--- src/rtl/transform_pkg.sv ---
`default_nettype none
// ============================================================================
//  Module      : transform_pkg
//  Description : Shared types and constants for the transform_scaler block
//                and the canvas renderer: FSM state encoding, default port
//                widths, derived divider length and saturation value.
//  Revision    : 1.0 - initial release
// ============================================================================
package transform_pkg;

  // Default widths shared with the canvas renderer
  localparam int DEF_XW       = 11;
  localparam int DEF_YW       = 10;
  localparam int DEF_OW       = 13;
  localparam int DEF_SCALE_SH = 8;

  // Divider dividend width == iteration count (one quotient bit per cycle)
  localparam int DEF_N   = DEF_XW + DEF_SCALE_SH;
  // Largest representable canvas coordinate; larger quotients clamp here
  localparam int DEF_SAT = (1 << DEF_OW) - 1;

  typedef enum logic [2:0] {
    IDLE  = 3'd0,
    CHECK = 3'd1,
    DIV_X = 3'd2,
    DIV_Y = 3'd3,
    DONE  = 3'd4
  } state_t;

endpackage
`default_nettype wire

--- src/rtl/transform_scaler_if.sv ---
`default_nettype none
// ============================================================================
//  Module      : transform_scaler_if
//  Description : Request/result bundle of transform_scaler.
//                master : drives start, x, y, x0, y0, t_width, t_height;
//                         receives busy, done, cv_x, cv_y, oor, err.
//                slave  : the scaler itself (opposite directions).
//  Revision    : 1.0 - initial release
// ============================================================================
interface transform_scaler_if
  import transform_pkg::*;
#(
  parameter int XW = DEF_XW,
  parameter int YW = DEF_YW,
  parameter int OW = DEF_OW
);
  logic          start;
  logic [XW-1:0] x;
  logic [YW-1:0] y;
  logic [XW-1:0] x0;
  logic [YW-1:0] y0;
  logic [XW-1:0] t_width;
  logic [YW-1:0] t_height;
  logic          busy;
  logic          done;
  logic [OW-1:0] cv_x;
  logic [OW-1:0] cv_y;
  logic          oor;
  logic          err;

  modport master (
    output start, x, y, x0, y0, t_width, t_height,
    input  busy, done, cv_x, cv_y, oor, err
  );

  modport slave (
    input  start, x, y, x0, y0, t_width, t_height,
    output busy, done, cv_x, cv_y, oor, err
  );
endinterface
`default_nettype wire

--- src/rtl/seq_divider.sv ---
`default_nettype none
// ============================================================================
//  Module      : seq_divider
//  Description : Unsigned restoring divider, one quotient bit per cycle,
//                exactly N cycles from the go edge to rdy.
//                The go edge itself performs the first iteration, so the
//                quotient is valid (rdy=1) after N rising edges counting
//                the go edge. Bits of dividend above N (DW > N) preload the
//                partial remainder; the caller guarantees that value is
//                smaller than the divisor.
//  Ports       : clk, reset (async, active-high)
//                go       - load operands and start
//                dividend - DW bits, divisor - XW bits (non-zero)
//                quotient - N bits, rdy - result valid / divider idle
//  Revision    : 1.0 - initial release
// ============================================================================
module seq_divider #(
  parameter int N  = 19,
  parameter int XW = 11,
  parameter int DW = N
) (
  input  logic          clk,
  input  logic          reset,
  input  logic          go,
  input  logic [DW-1:0] dividend,
  input  logic [XW-1:0] divisor,
  output logic [N-1:0]  quotient,
  output logic          rdy
);
  localparam int CW = $clog2(N + 1);

  logic [XW-1:0] r_rem;
  logic [N-1:0]  r_quo;
  logic [XW-1:0] r_dvs;
  logic [CW-1:0] r_cnt;

  logic [XW-1:0] w_rem_init;
  logic [XW-1:0] w_rem_src;
  logic [N-1:0]  w_quo_src;
  logic [XW-1:0] w_dvs_src;
  logic [XW:0]   w_shift;
  logic [XW:0]   w_trial;
  logic          w_fits;
  logic [XW-1:0] w_rem_next;
  logic [N-1:0]  w_quo_next;

  generate
    if (DW > N) begin : g_hi
      assign w_rem_init = XW'(dividend[DW-1:N]);
    end else begin : g_nohi
      assign w_rem_init = '0;
    end
  endgenerate

  // One restoring step; on go it works straight from the new operands
  always_comb begin
    w_rem_src  = go ? w_rem_init : r_rem;
    w_quo_src  = go ? dividend[N-1:0] : r_quo;
    w_dvs_src  = go ? divisor : r_dvs;
    w_shift    = {w_rem_src, w_quo_src[N-1]};
    w_trial    = w_shift - {1'b0, w_dvs_src};
    w_fits     = (w_shift >= {1'b0, w_dvs_src});
    w_rem_next = w_fits ? w_trial[XW-1:0] : w_shift[XW-1:0];
    w_quo_next = {w_quo_src[N-2:0], w_fits};
  end

  always_ff @(posedge clk or posedge reset) begin
    if (reset) begin
      r_rem <= '0;
      r_quo <= '0;
      r_dvs <= '0;
      r_cnt <= CW'(N);
    end else if (go) begin
      r_rem <= w_rem_next;
      r_quo <= w_quo_next;
      r_dvs <= divisor;
      r_cnt <= CW'(1);
    end else if (r_cnt != CW'(N)) begin
      r_rem <= w_rem_next;
      r_quo <= w_quo_next;
      r_cnt <= r_cnt + CW'(1);
    end
  end

  assign quotient = r_quo;
  assign rdy      = (r_cnt == CW'(N));

endmodule
`default_nettype wire

--- src/rtl/transform_scaler.sv ---
`default_nettype none
// ============================================================================
//  Module      : transform_scaler
//  Description : Maps a screen pixel (x, y) into canvas coordinates
//                normalised to a template rectangle:
//                  cv = ((p - p0) << SCALE_SH) / t_size   per axis
//                using one time-shared sequential divider.
//                Optional build macro TRANSFORM_ROUND_EN selects
//                round-half-up instead of floor division.
//  Ports       : clk, reset (async, active-high)
//                bus (transform_scaler_if.slave):
//                  start, x, y, x0, y0, t_width, t_height  -> request
//                  busy, done, cv_x, cv_y, oor, err        -> status/result
//  Revision    : 1.0 - initial release
// ============================================================================
module transform_scaler
  import transform_pkg::*;
#(
  parameter int XW       = DEF_XW,
  parameter int YW       = DEF_YW,
  parameter int OW       = DEF_OW,
  parameter int SCALE_SH = DEF_SCALE_SH
) (
  input  logic                clk,
  input  logic                reset,
  transform_scaler_if.slave   bus
);
  localparam int N = XW + SCALE_SH;
`ifdef TRANSFORM_ROUND_EN
  // Room for the half-divisor carry out of the N-bit shifted dividend
  localparam int DW = N + 1;
`else
  localparam int DW = N;
`endif
  localparam logic [OW-1:0] SAT_OW = {OW{1'b1}};
  localparam logic [N-1:0]  SAT_N  = {{(N-OW){1'b0}}, SAT_OW};

  state_t r_state;
  state_t w_state_next;

  // Latched request
  logic [XW-1:0] r_x, r_x0, r_tw;
  logic [YW-1:0] r_y, r_y0, r_th;

  // Per-operation working values
  logic [YW-1:0] r_dy;
  logic          r_oor;
  logic [N-1:0]  r_qx;

  // Result registers
  logic [OW-1:0] r_cv_x, r_cv_y;
  logic          r_oor_o, r_err_o;

  logic [XW-1:0] w_dx;
  logic [YW-1:0] w_dy;
  logic          w_oor;
  logic          w_err;
  logic [DW-1:0] w_num_x, w_num_y;

  logic          w_busy, w_done;
  logic          w_div_go;
  logic [DW-1:0] w_div_dividend;
  logic [XW-1:0] w_div_divisor;
  logic [N-1:0]  w_div_q;
  logic          w_div_rdy;

  function automatic logic [OW-1:0] f_sat(input logic [N-1:0] q);
    if (q > SAT_N) f_sat = SAT_OW;
    else           f_sat = q[OW-1:0];
  endfunction

  // Offsets clamp at zero when the point lies left of / above the template
  always_comb begin
    w_dx  = (r_x < r_x0) ? '0 : (r_x - r_x0);
    w_dy  = (r_y < r_y0) ? '0 : (r_y - r_y0);
    w_oor = (r_x < r_x0) || (r_y < r_y0) || (w_dx >= r_tw) || (w_dy >= r_th);
    w_err = (r_tw == '0) || (r_th == '0);
  end

  always_comb begin
    w_num_x = DW'(w_dx) << SCALE_SH;
    w_num_y = DW'(r_dy) << SCALE_SH;
`ifdef TRANSFORM_ROUND_EN
    w_num_x = w_num_x + DW'(r_tw >> 1);
    w_num_y = w_num_y + DW'(r_th >> 1);
`endif
  end

  // ---------------- FSM: state register ----------------
  always_ff @(posedge clk or posedge reset) begin
    if (reset) r_state <= IDLE;
    else       r_state <= w_state_next;
  end

  // ---------------- FSM: next state ----------------
  always_comb begin
    w_state_next = r_state;
    case (r_state)
      IDLE:    if (bus.start) w_state_next = CHECK;
      CHECK:   w_state_next = w_err ? DONE : DIV_X;
      DIV_X:   if (w_div_rdy) w_state_next = DIV_Y;
      DIV_Y:   if (w_div_rdy) w_state_next = DONE;
      DONE:    w_state_next = IDLE;
      default: w_state_next = IDLE;
    endcase
  end

  // ---------------- FSM: outputs ----------------
  // The x division is launched on the CHECK->DIV_X edge from the live
  // offset; the y division is launched on the DIV_X->DIV_Y edge.
  always_comb begin
    w_busy         = (r_state != IDLE);
    w_done         = (r_state == DONE);
    w_div_go       = 1'b0;
    w_div_dividend = w_num_y;
    w_div_divisor  = XW'(r_th);
    case (r_state)
      CHECK: begin
        w_div_go       = !w_err;
        w_div_dividend = w_num_x;
        w_div_divisor  = r_tw;
      end
      DIV_X:   w_div_go = w_div_rdy;
      default: ;
    endcase
  end

  // ---------------- Datapath ----------------
  always_ff @(posedge clk or posedge reset) begin
    if (reset) begin
      r_x     <= '0;
      r_x0    <= '0;
      r_tw    <= '0;
      r_y     <= '0;
      r_y0    <= '0;
      r_th    <= '0;
      r_dy    <= '0;
      r_oor   <= 1'b0;
      r_qx    <= '0;
      r_cv_x  <= '0;
      r_cv_y  <= '0;
      r_oor_o <= 1'b0;
      r_err_o <= 1'b0;
    end else begin
      case (r_state)
        IDLE: begin
          if (bus.start) begin
            r_x  <= bus.x;
            r_x0 <= bus.x0;
            r_tw <= bus.t_width;
            r_y  <= bus.y;
            r_y0 <= bus.y0;
            r_th <= bus.t_height;
          end
        end
        CHECK: begin
          r_dy  <= w_dy;
          r_oor <= w_oor;
          if (w_err) begin
            r_cv_x  <= '0;
            r_cv_y  <= '0;
            r_oor_o <= w_oor;
            r_err_o <= 1'b1;
          end
        end
        DIV_X: begin
          if (w_div_rdy) r_qx <= w_div_q;
        end
        DIV_Y: begin
          if (w_div_rdy) begin
            r_cv_x  <= f_sat(r_qx);
            r_cv_y  <= f_sat(w_div_q);
            r_oor_o <= r_oor;
            r_err_o <= 1'b0;
          end
        end
        default: ;
      endcase
    end
  end

  seq_divider #(
    .N  (N),
    .XW (XW),
    .DW (DW)
  ) u_div (
    .clk      (clk),
    .reset    (reset),
    .go       (w_div_go),
    .dividend (w_div_dividend),
    .divisor  (w_div_divisor),
    .quotient (w_div_q),
    .rdy      (w_div_rdy)
  );

  assign bus.busy = w_busy;
  assign bus.done = w_done;
  assign bus.cv_x = r_cv_x;
  assign bus.cv_y = r_cv_y;
  assign bus.oor  = r_oor_o;
  assign bus.err  = r_err_o;

endmodule
`default_nettype wire

--- src/flat_wrapper.sv ---
// flat-port wrapper written by rule: the top's interface ports become plain ports
module transform_scaler_flat import transform_pkg::*;
#(
  parameter int XW       = DEF_XW,
  parameter int YW       = DEF_YW,
  parameter int OW       = DEF_OW,
  parameter int SCALE_SH = DEF_SCALE_SH
)
  (clk, reset, bus_start, bus_x, bus_y, bus_x0, bus_y0, bus_t_width, bus_t_height, bus_busy, bus_done, bus_cv_x, bus_cv_y, bus_oor, bus_err);
  transform_scaler_if #(.XW(XW), .YW(YW), .OW(OW)) bus_i ();
  input  logic clk;
  input  logic reset;
  input wire logic [$bits(bus_i.start)-1:0] bus_start;
  input wire logic [$bits(bus_i.x)-1:0] bus_x;
  input wire logic [$bits(bus_i.y)-1:0] bus_y;
  input wire logic [$bits(bus_i.x0)-1:0] bus_x0;
  input wire logic [$bits(bus_i.y0)-1:0] bus_y0;
  input wire logic [$bits(bus_i.t_width)-1:0] bus_t_width;
  input wire logic [$bits(bus_i.t_height)-1:0] bus_t_height;
  output wire logic [$bits(bus_i.busy)-1:0] bus_busy;
  output wire logic [$bits(bus_i.done)-1:0] bus_done;
  output wire logic [$bits(bus_i.cv_x)-1:0] bus_cv_x;
  output wire logic [$bits(bus_i.cv_y)-1:0] bus_cv_y;
  output wire logic [$bits(bus_i.oor)-1:0] bus_oor;
  output wire logic [$bits(bus_i.err)-1:0] bus_err;
  assign bus_i.start = bus_start;
  assign bus_i.x = bus_x;
  assign bus_i.y = bus_y;
  assign bus_i.x0 = bus_x0;
  assign bus_i.y0 = bus_y0;
  assign bus_i.t_width = bus_t_width;
  assign bus_i.t_height = bus_t_height;
  assign bus_busy = bus_i.busy;
  assign bus_done = bus_i.done;
  assign bus_cv_x = bus_i.cv_x;
  assign bus_cv_y = bus_i.cv_y;
  assign bus_oor = bus_i.oor;
  assign bus_err = bus_i.err;
  transform_scaler #(.XW(XW), .YW(YW), .OW(OW), .SCALE_SH(SCALE_SH)) u_core (.clk(clk), .reset(reset), .bus(bus_i));
endmodule
--- config.mk ---
export PLATFORM = asap7
export DESIGN_NAME = transform_scaler_flat
export DESIGN_NICKNAME = d
export VERILOG_FILES = /design/src/rtl/transform_pkg.sv /design/src/rtl/transform_scaler_if.sv /design/src/rtl/seq_divider.sv /design/src/rtl/transform_scaler.sv /design/src/flat_wrapper.sv
export SDC_FILE = /design/constraint.sdc
export NUM_CORES = 1
export LEC_CHECK = 0
export BUFFER_PORTS_ARGS = -buffer_cell BUFx2_ASAP7_75t_R
export CORE_MARGIN = 1
export CORE_UTILIZATION = 40
export CORNER = WC
export CTS_BUF_LIST = BUFx2_ASAP7_75t_R BUFx4_ASAP7_75t_R BUFx8_ASAP7_75t_R
export DETAILED_ROUTE_END_ITERATION = 12
export PLACE_DENSITY = 0.56
export SLEW_MARGIN = 20
export SYNTH_ARGS = -nofsm -noshare
export SYNTH_HDL_FRONTEND = slang
export SYNTH_SLANG_ARGS = --single-unit
--- constraint.sdc ---
# times in ps, capacitances in fF
create_clock -name clk -period 1420 [get_ports clk]
set_input_delay 142 -clock clk [delete_from_list [all_inputs] [get_ports clk]]
set_output_delay 142 -clock clk [all_outputs]
set_load 10 [all_outputs]
==> results of run 1 <==
cell usage in the layout (no fill, tap or decap), drive strengths merged, types with 12 or more instances in the layout:
master       n
DFFASRHQN  170
TIEHI      170
BUF        128
OA21       125
AO21       122
INV        112
NAND2       92
AND2        68
AOI21       32
XNOR2       30
OR3         28
AND3        23
XOR2        20
MAJ         18
AO22        16
AND4        15
OR2         15
OA211       14
AOI22       13
NOR2        13
OAI22       12
worst max-delay path: stages (launching register included):
cell and delay [ps]:
DFFASRHQNx1 144, INVx4 36, AND3x1 115, AO32x2 128
BUFx2 119, OA211x2 72, AO21x1 29, AO211x2 51
OAI21x1 34, AO21x1 63, BUFx4f 49, NOR3x1 24
OA31x2 45
per-layer routing:
| metal | vias to the layer above | global-route usage | wire, µm |
|---|---|---|---|
| M7 | - | 0 | 0 |
| M1 | 3930 | - | - |
| M3 | 443 | 0.1726 | 1576 |
| M5 | 0 | 0.02133 | 69 |
| M4 | 68 | 0.02355 | 220 |
| M2 | 5908 | 0.2022 | 1310 |
| M6 | 0 | 0 | 0 |
state kept, by name, summed over array words and instances (netlist names), 3 cells and up:
register,cells
u_core.bus.cv_x,13
u_core.bus.cv_y,13
u_core.r_dy,10
u_core.r_qx,19
u_core.r_state,3
u_core.r_th,10
u_core.r_tw,11
u_core.r_x,11
u_core.r_x0,11
u_core.r_y,10
u_core.r_y0,10
u_core.u_div.quotient,19
u_core.u_div.r_cnt,5
u_core.u_div.r_dvs,11
u_core.u_div.r_rem,11
cell families after synthesis:
logic type | share of synthesized area
compound gates | 0.2754
simple gates | 0.1631
flops | 0.4270
buf+inv | 0.06009
xor+xnor | 0.05313
fa+ha+maj | 0.02106
other cells | 0.0002898
worst paths after layout:
path	slack, ps	cells after the start	end	from
hold reg to reg	82	1	u_core.r_qx[14]	u_core.r_qx[14]
hold / removal	33	2	u_core.r_y0[1]	reset
min in group clk	45	3	u_core.r_x0[5]	bus_x0[5]
max in group asynchronous	1137	5	u_core.u_div.r_dvs[6]	reset
setup / recovery	463	12	u_core.u_div.r_rem[7]	u_core.r_state[0]
setup reg to reg	463	12	u_core.u_div.r_rem[7]	u_core.r_state[0]
power by group through the flow:
stage,Sequential (µW),Clock [µW],Combinational [µW]
floorplan,242,0,541
global placement,253,0,592
detailed placement,253,0,597
CTS,250,88.4,598
global route,255,92.2,625
finish,250,86.9,596
per-stage QoR:
stage                     power (µW)  instance area, µm²    util  setup slack, ps
after floorplan                783.1               158.3       -            240.4
after global placement         845.0               166.0  0.4466            434.9
after detailed placement       850.1               166.2  0.4473            479.9
after CTS                      936.4               172.4  0.4638            471.5
after global routing           971.5               172.9  0.4652            429.5
final                          933.4               172.9  0.4652            463.0
cell type report:
| cell class | count | area, µm² |
|---|---|---|
| Clock buffer | 17 | 2.901 |
| Clock inverter | 15 | 3.208 |
| Fill cell | 1958 | 198.8 |
| Inverter | 104 | 4.636 |
| Multi-Input combinational cell | 720 | 77.39 |
| Sequential cell | 170 | 64.44 |
| Tap cell | 142 | 4.141 |
| Tie cell | 170 | 7.436 |
| Timing Repair Buffer | 111 | 8.719 |
==> qor.yml, run 1 <==
drv_cap: 0
htree_levels: 4
post_synth.cell_area_avg_um2: 0.1435
fin_skew_ps: 10.04
slew_violations: 0
min_period_ps: 957.0
crit_path_end_kind: "flop"
grt_max_degree: 85
setup_viol: 0
root_buffer: "BUFx4"
period_share: 0.6739
post_cts_resized: 0
diodes: 0
cts_setup_buffers: 0
max_clock_freq_mhz: 1045
grt_first_pass_wirelength_um: 5016
synthTopCellsByArea: "DFFASRHQNx1 (43%), OA21x2 (8.5%), AO21x1 (7.1%), NAND2x1 (5.3%), AND2x2 (3.9%)"
drive_gt1_frac: 0.3435
num-nets-final: 1364
synth_top_area_frac: 0.4270
yosysTopAreaCell: "DFFASRHQNx1"
crit_fanout: 25
clockBufferDepth: 2
die_area_um2: 459.0
crit_arrival_ps: 1048
syn_area_um2: 150.9
via_per_inst: 7.142
stdcell_count: 1449
area_growth_pct: 14.54
irDropWorstVdd_mv: 1.403
holdCritPathClass: "input pin to asynchronous set/reset pin"
hpwl_um: 2386
wl_per_cell_um: 2.192
dp.cells: 1415
holdBufCountCts: 0
drc: 0
synthTopCellsByCount: "DFFASRHQNx1 (170), OA21x2 (125), AO21x1 (122)"
final.setup.tns_ps: 0
core_um2: 371.6
hold_viol_final: 0
drtPass1Iterations: 4
fp.dieH_um: 21.42
p_int_uw: 537.0
start_util: 0.4061
dieWidth_um: 21.42
tightestPinTransition_ps: 242.0
num_vias: 10349
rsz0062_at_grt: "no"
status: "finished clean"
gp_congestion: 0.5683
first_global_vias: 9405
p_comb_frac: 0.639
pin_count: 96
clockPowerShare: 0.093
p_sw_frac: 0.4230
grt-ovfl-total: 0
ant_nets: 0
cts_buffers: 17
cts.sinks: 170
grt_usage: 0.08583
power_leakage_uw: 1.556
io_buffers: 95
critPathKind: "flop to flop"
row_count: 71
synth-async-reset-ratio: 1.000
p_seq_frac: 0.268
cts_tree: "built"
ys_seq_elements: 170
yosys_most_used_dff: "DFFASRHQNx1"
relSlewSlack: 0.2436
power.switching_uw: 394.8
clk_latency_ps: 125
startpoint_type: "flop"
ys_seq_area_frac: 0.4270
whs_ps: 33.36
powerDensity_mw_per_mm2: 5399
drt_first_iter_violations: 248
drt-total-wl_um: 3176
synth.distinct_cells: 41
syn_inst: 1052
clk_pin_slew_ps: 32
synth_most_common_cell: "DFFASRHQNx1"
cp.required_ps: 1511
synth_warnings: 1
(Power assumes the default switching activity.)
==> inputs of run 2 (changes only) <==
--- a/config.mk
+++ b/config.mk
@@ -5,6 +5,7 @@
 export SDC_FILE = /design/constraint.sdc
 export NUM_CORES = 1
 export LEC_CHECK = 0
+export ABC_AREA = 1
 export BUFFER_PORTS_ARGS = -buffer_cell BUFx2_ASAP7_75t_R
 export CORE_MARGIN = 1
 export CORE_UTILIZATION = 40
==> constraint.sdc (replaced) <==
# times in ps, capacitances in fF
create_clock -name clk -period 992 [get_ports clk]
set_input_delay 99.2 -clock clk [delete_from_list [all_inputs] [get_ports clk]]
set_output_delay 99.2 -clock clk [all_outputs]
set_load 10 [all_outputs]
==> run 2 against run 1 <==
Against the previous run:
- via count grew 1.2%
- critical path type unchanged
- setup slack lost 370 ps
- maximum frequency grew 6.5%
- largest cell class unchanged
- global-route usage shrank 0.53 points
- routed wire length shrank 2.2%
- cell count grew 12%
==> qor.yml, run 2 <==
drtPass1Iterations: 4  # unchanged
critPathKind: "flop to flop"
dieWidth_um: 21.75  # +1.5%
grt_max_degree: 93  # +9.4%
synth-async-reset-ratio: 1.000  # unchanged
holdCritPathClass: "input pin to flop"
hpwl_um: 2358  # -1.2%
startpoint_type: "flop"
gp_congestion: 0.5639  # -0.77%
final.setup.tns_ps: 0  # unchanged
hold_viol_final: 0  # unchanged
drt-total-wl_um: 3107  # -2.2%
core_um2: 383.2  # +3.1%
synth_most_common_cell: "DFFASRHQNx1"
synth_warnings: 1  # unchanged
synthTopCellsByCount: "DFFASRHQNx1 (170), INVx1 (169), NAND2x1 (161)"
relSlewSlack: 0.2686  # +0.02500
crit_chain: "INVx2 > AND3x1 > BUFx3 > INVx1 > AO21x1 > AND2x2 > OAI21x1 > NAND2x1 > AOI21x1 > OAI21x1 > AOI21x1 > NAND2x1 > NAND2x2 > INVx3 > NAND2x1 > AO21x2"
ys_seq_elements: 170  # unchanged
first_global_vias: 9453  # +0.51%
hold_start: "bus_y[9]"
drv_cap: 0  # unchanged
root_buffer: "BUFx4"
area_growth_pct: 15.81
synth.distinct_cells: 37  # -9.8%
rr_worst_depth: 16  # +4
min_period_ps: 899.0  # -58.04 ps
diodes: 0  # unchanged
clk_pin_slew_ps: 29  # -3 ps
most-common-layout-cells: "DFFASRHQNx1 (170), TIEHIx1 (170), INVx1 (168)"
drt_first_iter_violations: 167  # -33%
clockBufferDepth: 2  # unchanged
crit_top_cell: "NAND2x1"
slowest_delay_ps: 116  # -28 ps
yosys_most_used_dff: "DFFASRHQNx1"
via_per_inst: 6.480  # -9.3%
finalWorstSetupSlack_ps: 93.04  # -370.0 ps
tightestPinTransition_ps: 234.0  # -8.001 ps
setup_viol: 0  # unchanged
period_share: 0.9062  # +0.2323
slew_violations: 0  # unchanged
cts_setup_buffers: 0  # unchanged
htree_levels: 4  # unchanged
row_count: 72  # +1.4%
die_area_um2: 473.0  # +3.0%
synthTopCellsByArea: "DFFASRHQNx1 (41%), NAND2x1 (9.0%), NOR2x1 (6.1%), OA21x2 (5.0%), OAI21x1 (4.9%)"
drive_gt1_frac: 0.2717  # -0.07180
syn_inst: 1161  # +10%
synth_top_area_frac: 0.4131  # -0.01389
num-nets-final: 1529  # +12%
wl_per_cell_um: 1.923  # -12%
num_vias: 10471  # +1.2%
io_buffers: 95  # unchanged
fin_skew_ps: 9.525  # -0.5141 ps
crit_start: "u_core.r_state[0]"
grt_first_pass_wirelength_um: 4937  # -1.6%
rsz0062_at_grt: "no"
dp_slack_ps: 101.7  # -378.2 ps
syn_area_um2: 156.0  # +3.4%
clk_latency_ps: 123  # -2 ps
cts_buffers: 17  # unchanged
yosysTopAreaCell: "DFFASRHQNx1"
ant_nets: 0  # unchanged
r2r_start: "u_core.r_state[0]"
post_synth.cell_area_avg_um2: 0.1344  # -6.3%
grt_usage: 0.08052  # -0.005307
whs_ps: 11.94  # -21.42 ps
ys_seq_area_frac: 0.4131  # -0.01389
cts_tree: "built"
start_util: 0.4072  # +0.001019
cp_slowest_cell: "DFFASRHQNx1"
crit_path_end_kind: "flop"
crit_fanout: 36  # +44%
cp.required_ps: 1082  # -429 ps
grt-ovfl-total: 0  # unchanged
holdPathStages: 2
crit_arrival_ps: 989  # -59 ps
n_fill_cell: 1999  # +2.1%
status: "finished clean"
post_cts_resized: 0  # unchanged
max_clock_freq_mhz: 1112  # +6.5%
pin_count: 96  # unchanged
drc: 0  # unchanged
fp.dieH_um: 21.75  # +1.5%
cts.sinks: 170  # unchanged
[run 2: changes by cell type in the layout (fill, tap and decap cells not counted), moves of 17 or more]
cell | before | now
OAI21x1 | 9 | 65
BUFx2 | 104 | 154
AO21x1 | 122 | 60
NAND2x1 | 92 | 161
AO22x1 | 16 | 37
XNOR2x2 | 30 | 13
AND2x2 | 68 | 45
AOI21x1 | 32 | 51
OA21x2 | 125 | 77
NOR2x1 | 13 | 109
INVx1 | 102 | 168
[run 2: cell families (layout without fill, tap and decap cells)]
group	Yosys count	in the layout	synth area share
buffers and inverters	234	376	0.08047
and+or+nand+nor	389	389	0.2299
adders and majority gates	6	6	0.006916
xor gates and xnor gates	38	38	0.03907
DFF	170	170	0.4131
other	1	170	0.0002804
AOI/OAI and AO/OA	323	323	0.2303
[run 2: cell type report]
type | count | area (µm²) | share of cell area
clock buffer | 21 | 3.397 | 0.01880
tie | 170 | 7.436 | 0.04116
tap | 144 | 4.199 | 0.02324
sequential | 170 | 64.44 | 0.3567
clock inverter | 11 | 0.8602 | 0.004761
multi-input combinational | 756 | 78.97 | 0.4371
timing repair buffer | 164 | 13.21 | 0.07311
inverter | 180 | 8.165 | 0.04519
[run 2: metrics by stage]
step	util	std cells	area (µm²)
3_5_place_dp	0.4468	1527	171.2
3_3_place_gp	0.4468	1527	171.2
6_report	0.4715	1616	180.7
4_1_cts	0.4579	1559	175.4
2_1_floorplan	-	1330	163.4
5_1_grt	0.4715	1616	180.7
[run 2: path summary, 6_finish.rpt]
kind / to / slack [ps]
max: u_core.u_div.r_rem[1] / 93
min: u_core.r_y[9] / 12
max reg2reg: u_core.u_div.r_rem[1] / 93
min reg2reg: u_core.bus.oor / 82
max in group asynchronous: u_core.r_tw[2] / 700
min in group asynchronous: u_core.r_y[3] / 20
[run 2: layer usage]
layer,up-vias,track usage,routed length (µm)
M6,0,0,0
M4,53,0.02436,171
M2,5960,0.1935,1337
M3,322,0.1612,1548
M5,0,0.01430,50
M1,4136,-,-
M7,-,0,0
[run 2: critical path, delay by kind of cell (launching register included)]
| family | cells | cell delay, ps |
|---|---|---|
| and+or+nand+nor | 6 | 249 |
| DFF | 1 | 116 |
| buffers and inverters | 4 | 273 |
| AOI/OAI and AO/OA | 6 | 208 |
[run 2: what timing repair did]
| item | 4_1_cts | 5_1_grt |
|---|---|---|
| hold endpoints to repair | 0 | 75 |
| hold buffers | 0 | 51 |
| setup endpoints to repair | 0 | 0 |
Power of run 2 is not shown: default switching activity piles up to over one toggle a cycle in this logic, so the estimate is an artifact.
==> inputs of run 3 (changes only) <==
--- a/config.mk
+++ b/config.mk
@@ -7,6 +7,7 @@
 export LEC_CHECK = 0
 export ABC_AREA = 1
 export BUFFER_PORTS_ARGS = -buffer_cell BUFx2_ASAP7_75t_R
+export CORE_ASPECT_RATIO = 1.75
 export CORE_MARGIN = 1
 export CORE_UTILIZATION = 40
 export CORNER = WC
==> run 3 against run 2 <==
Against the previous run:
- core utilization fell by 0.92 points
- flip-flop and latch count stayed put
- largest cell class unchanged
- via count is 3.8% lower
- highest routed layer unchanged
- setup slack worse by 6.1 ps
- critical endpoint unchanged
==> qor.yml, run 3 (synthesized netlist as in run 2, its figures left out) <==
status: "finished clean"
route.m4.wl_um: 162  # -5.3%
die_area_um2: 476.1  # +0.66%
ant_nets: 0  # unchanged
crit_path_end: "u_core.u_div.r_rem[1]"
startpoint_type: "flop"
r2r-end: "u_core.u_div.r_rem[1]"
r2r_start: "u_core.r_state[0]"
wl_per_cell_um: 1.925  # +0.14%
drv_cap: 0  # unchanged
tightestPinTransition_ps: 240.0  # +5.929 ps
start_util: 0.4053  # -0.001851
core_um2: 384.9  # +0.46%
wirelength_m2_um: 1059  # -21%
crit_start: "u_core.r_state[0]"
dr_wl_m3_um: 1811  # +17%
diodes: 0  # unchanged
dieWidth_um: 16.93  # -22%
cts_tree: "built"
holdBufCountCts: 0  # unchanged
whs_ps: 33.52  # +21.58 ps
drt_first_iter_violations: 129  # -23%
drc: 0  # unchanged
grt_max_degree: 77  # -17%
crit_path_end_kind: "flop"
clockBufferDepth: 2  # unchanged
max_clock_freq_mhz: 1105  # -0.68%
fin_skew_ps: 7.909  # -1.616 ps
hpwl_um: 2462  # +4.4%
crit_fanout: 36  # unchanged
drive_gt1_frac: 0.2442  # -0.02756
gp_congestion: 0.5734  # +1.7%
drtPass1Iterations: 4  # unchanged
cp.required_ps: 1057  # -24 ps
num_vias: 10068  # -3.8%
critPathKind: "flop to flop"
row_count: 96  # +33%
clk_pin_slew_ps: 31  # about the same
most-common-layout-cells: "DFFASRHQNx1 (170), TIEHIx1 (170), INVx1 (167)"
cts_buffers: 17  # unchanged
cts.sinks: 170  # unchanged
relSlewSlack: 0.2501  # -0.01853
root_buffer: "BUFx8"
crit_arrival_ps: 970  # -18 ps
period_share: 0.9124  # +0.006163
via_per_inst: 6.257  # -3.4%
htree_levels: 4  # unchanged
drt-total-wl_um: 3098  # -0.29%
setup_viol: 0  # unchanged
grt_usage: 0.08295  # +0.002425
first_global_vias: 9720  # +2.8%
slew_violations: 0  # unchanged
reg2reg_setup_slack_ps: 87  # -6 ps
pin_count: 96  # unchanged
dr.max_layer_used: "M5"
cts_setup_buffers: 0  # unchanged
grt_first_pass_wirelength_um: 5014  # +1.6%
rr_worst_depth: 16  # unchanged
io_buffers: 95  # unchanged
num-nets-final: 1476  # -3.5%
hold_viol_final: 0  # unchanged
min_period_ps: 905.1  # +6.114 ps
area_growth_pct: 14.07
holdCritPathClass: "input pin to flop"
clk_latency_ps: 96  # -27 ps
grt-ovfl-total: 0  # unchanged
fp.dieH_um: 28.12  # +29%
rsz0062_at_grt: "no"
post_cts_resized: 0  # unchanged
final.setup.tns_ps: 0  # unchanged
[run 3: changes by cell type in the layout (fill, tap and decap cells not counted), moves of 2 or more]
cell	previous run	this run
INVx3	7	3
BUFx16f	4	0
INVx8	0	2
BUFx4f	2	0
INVx6	2	4
BUFx2	154	103
[run 3: layout make-up]
class,instances,area [µm²]
Tap cell,192,5.599
Timing Repair Buffer,111,8.558
Tie cell,170,7.436
Clock inverter,13,1.808
Fill cell,2028,206.9
Sequential cell,170,64.44
Multi-Input combinational cell,756,78.97
Clock buffer,17,2.974
Inverter,180,8.179
[run 3: worst min path at each step]
| stage | start | endpoint | slack, ps | depth (start not counted) |
|---|---|---|---|---|
| 6_report | bus_y[7] | u_core.r_y[7] | 34 | 2 |
| 5_1_grt | bus_y0[4] | u_core.r_y0[4] | 25 | 2 |
| 4_1_cts | bus_y[7] | u_core.r_y[7] | 28 | 2 |
| 3_5_place_dp | u_core.bus.oor | u_core.bus.oor | 85 | 1 |
| 3_3_place_gp | u_core.bus.oor | u_core.bus.oor | 82 | 1 |
| 2_1_floorplan | u_core.bus.oor | u_core.bus.oor | 79 | 1 |
[run 3: worst max-delay path, stage by stage (launching register included)]
cell         delay, ps
DFFASRHQNx1        115
INVx2               29
AND3x1              60
BUFx3               99
INVx1               98
AO21x1              57
AND2x2              35
OAI21x1             20
NAND2x1             29
AOI21x1             42
OAI21x1             24
AOI21x1             30
NAND2x1             25
NAND2x2             76
INVx3               54
NAND2x1             26
AO21x2              34
[run 3: through the flow]
stage / instance area, µm² / cells / utilization / setup slack [ps]
finish: 178.0 / 1609 / 0.4623 / 86.92
global route: 178.0 / 1609 / 0.4623 / 48.74
CTS: 177.5 / 1607 / 0.4611 / 88.36
detailed placement: 172.7 / 1577 / 0.4487 / 93.82
global placement: 172.7 / 1577 / 0.4487 / 98.41
floorplan: 163.4 / 1330 / - / 270.5
[run 3: layer usage]
layer / GRT usage / up-vias
M2: 0.1599 / 5670
M6: 0 / 0
M4: 0.02181 / 47
M3: 0.1981 / 323
M5: 0.01838 / 0
M7: 0 / -
M1: - / 4028
Power of run 3 is left out for the same reason.
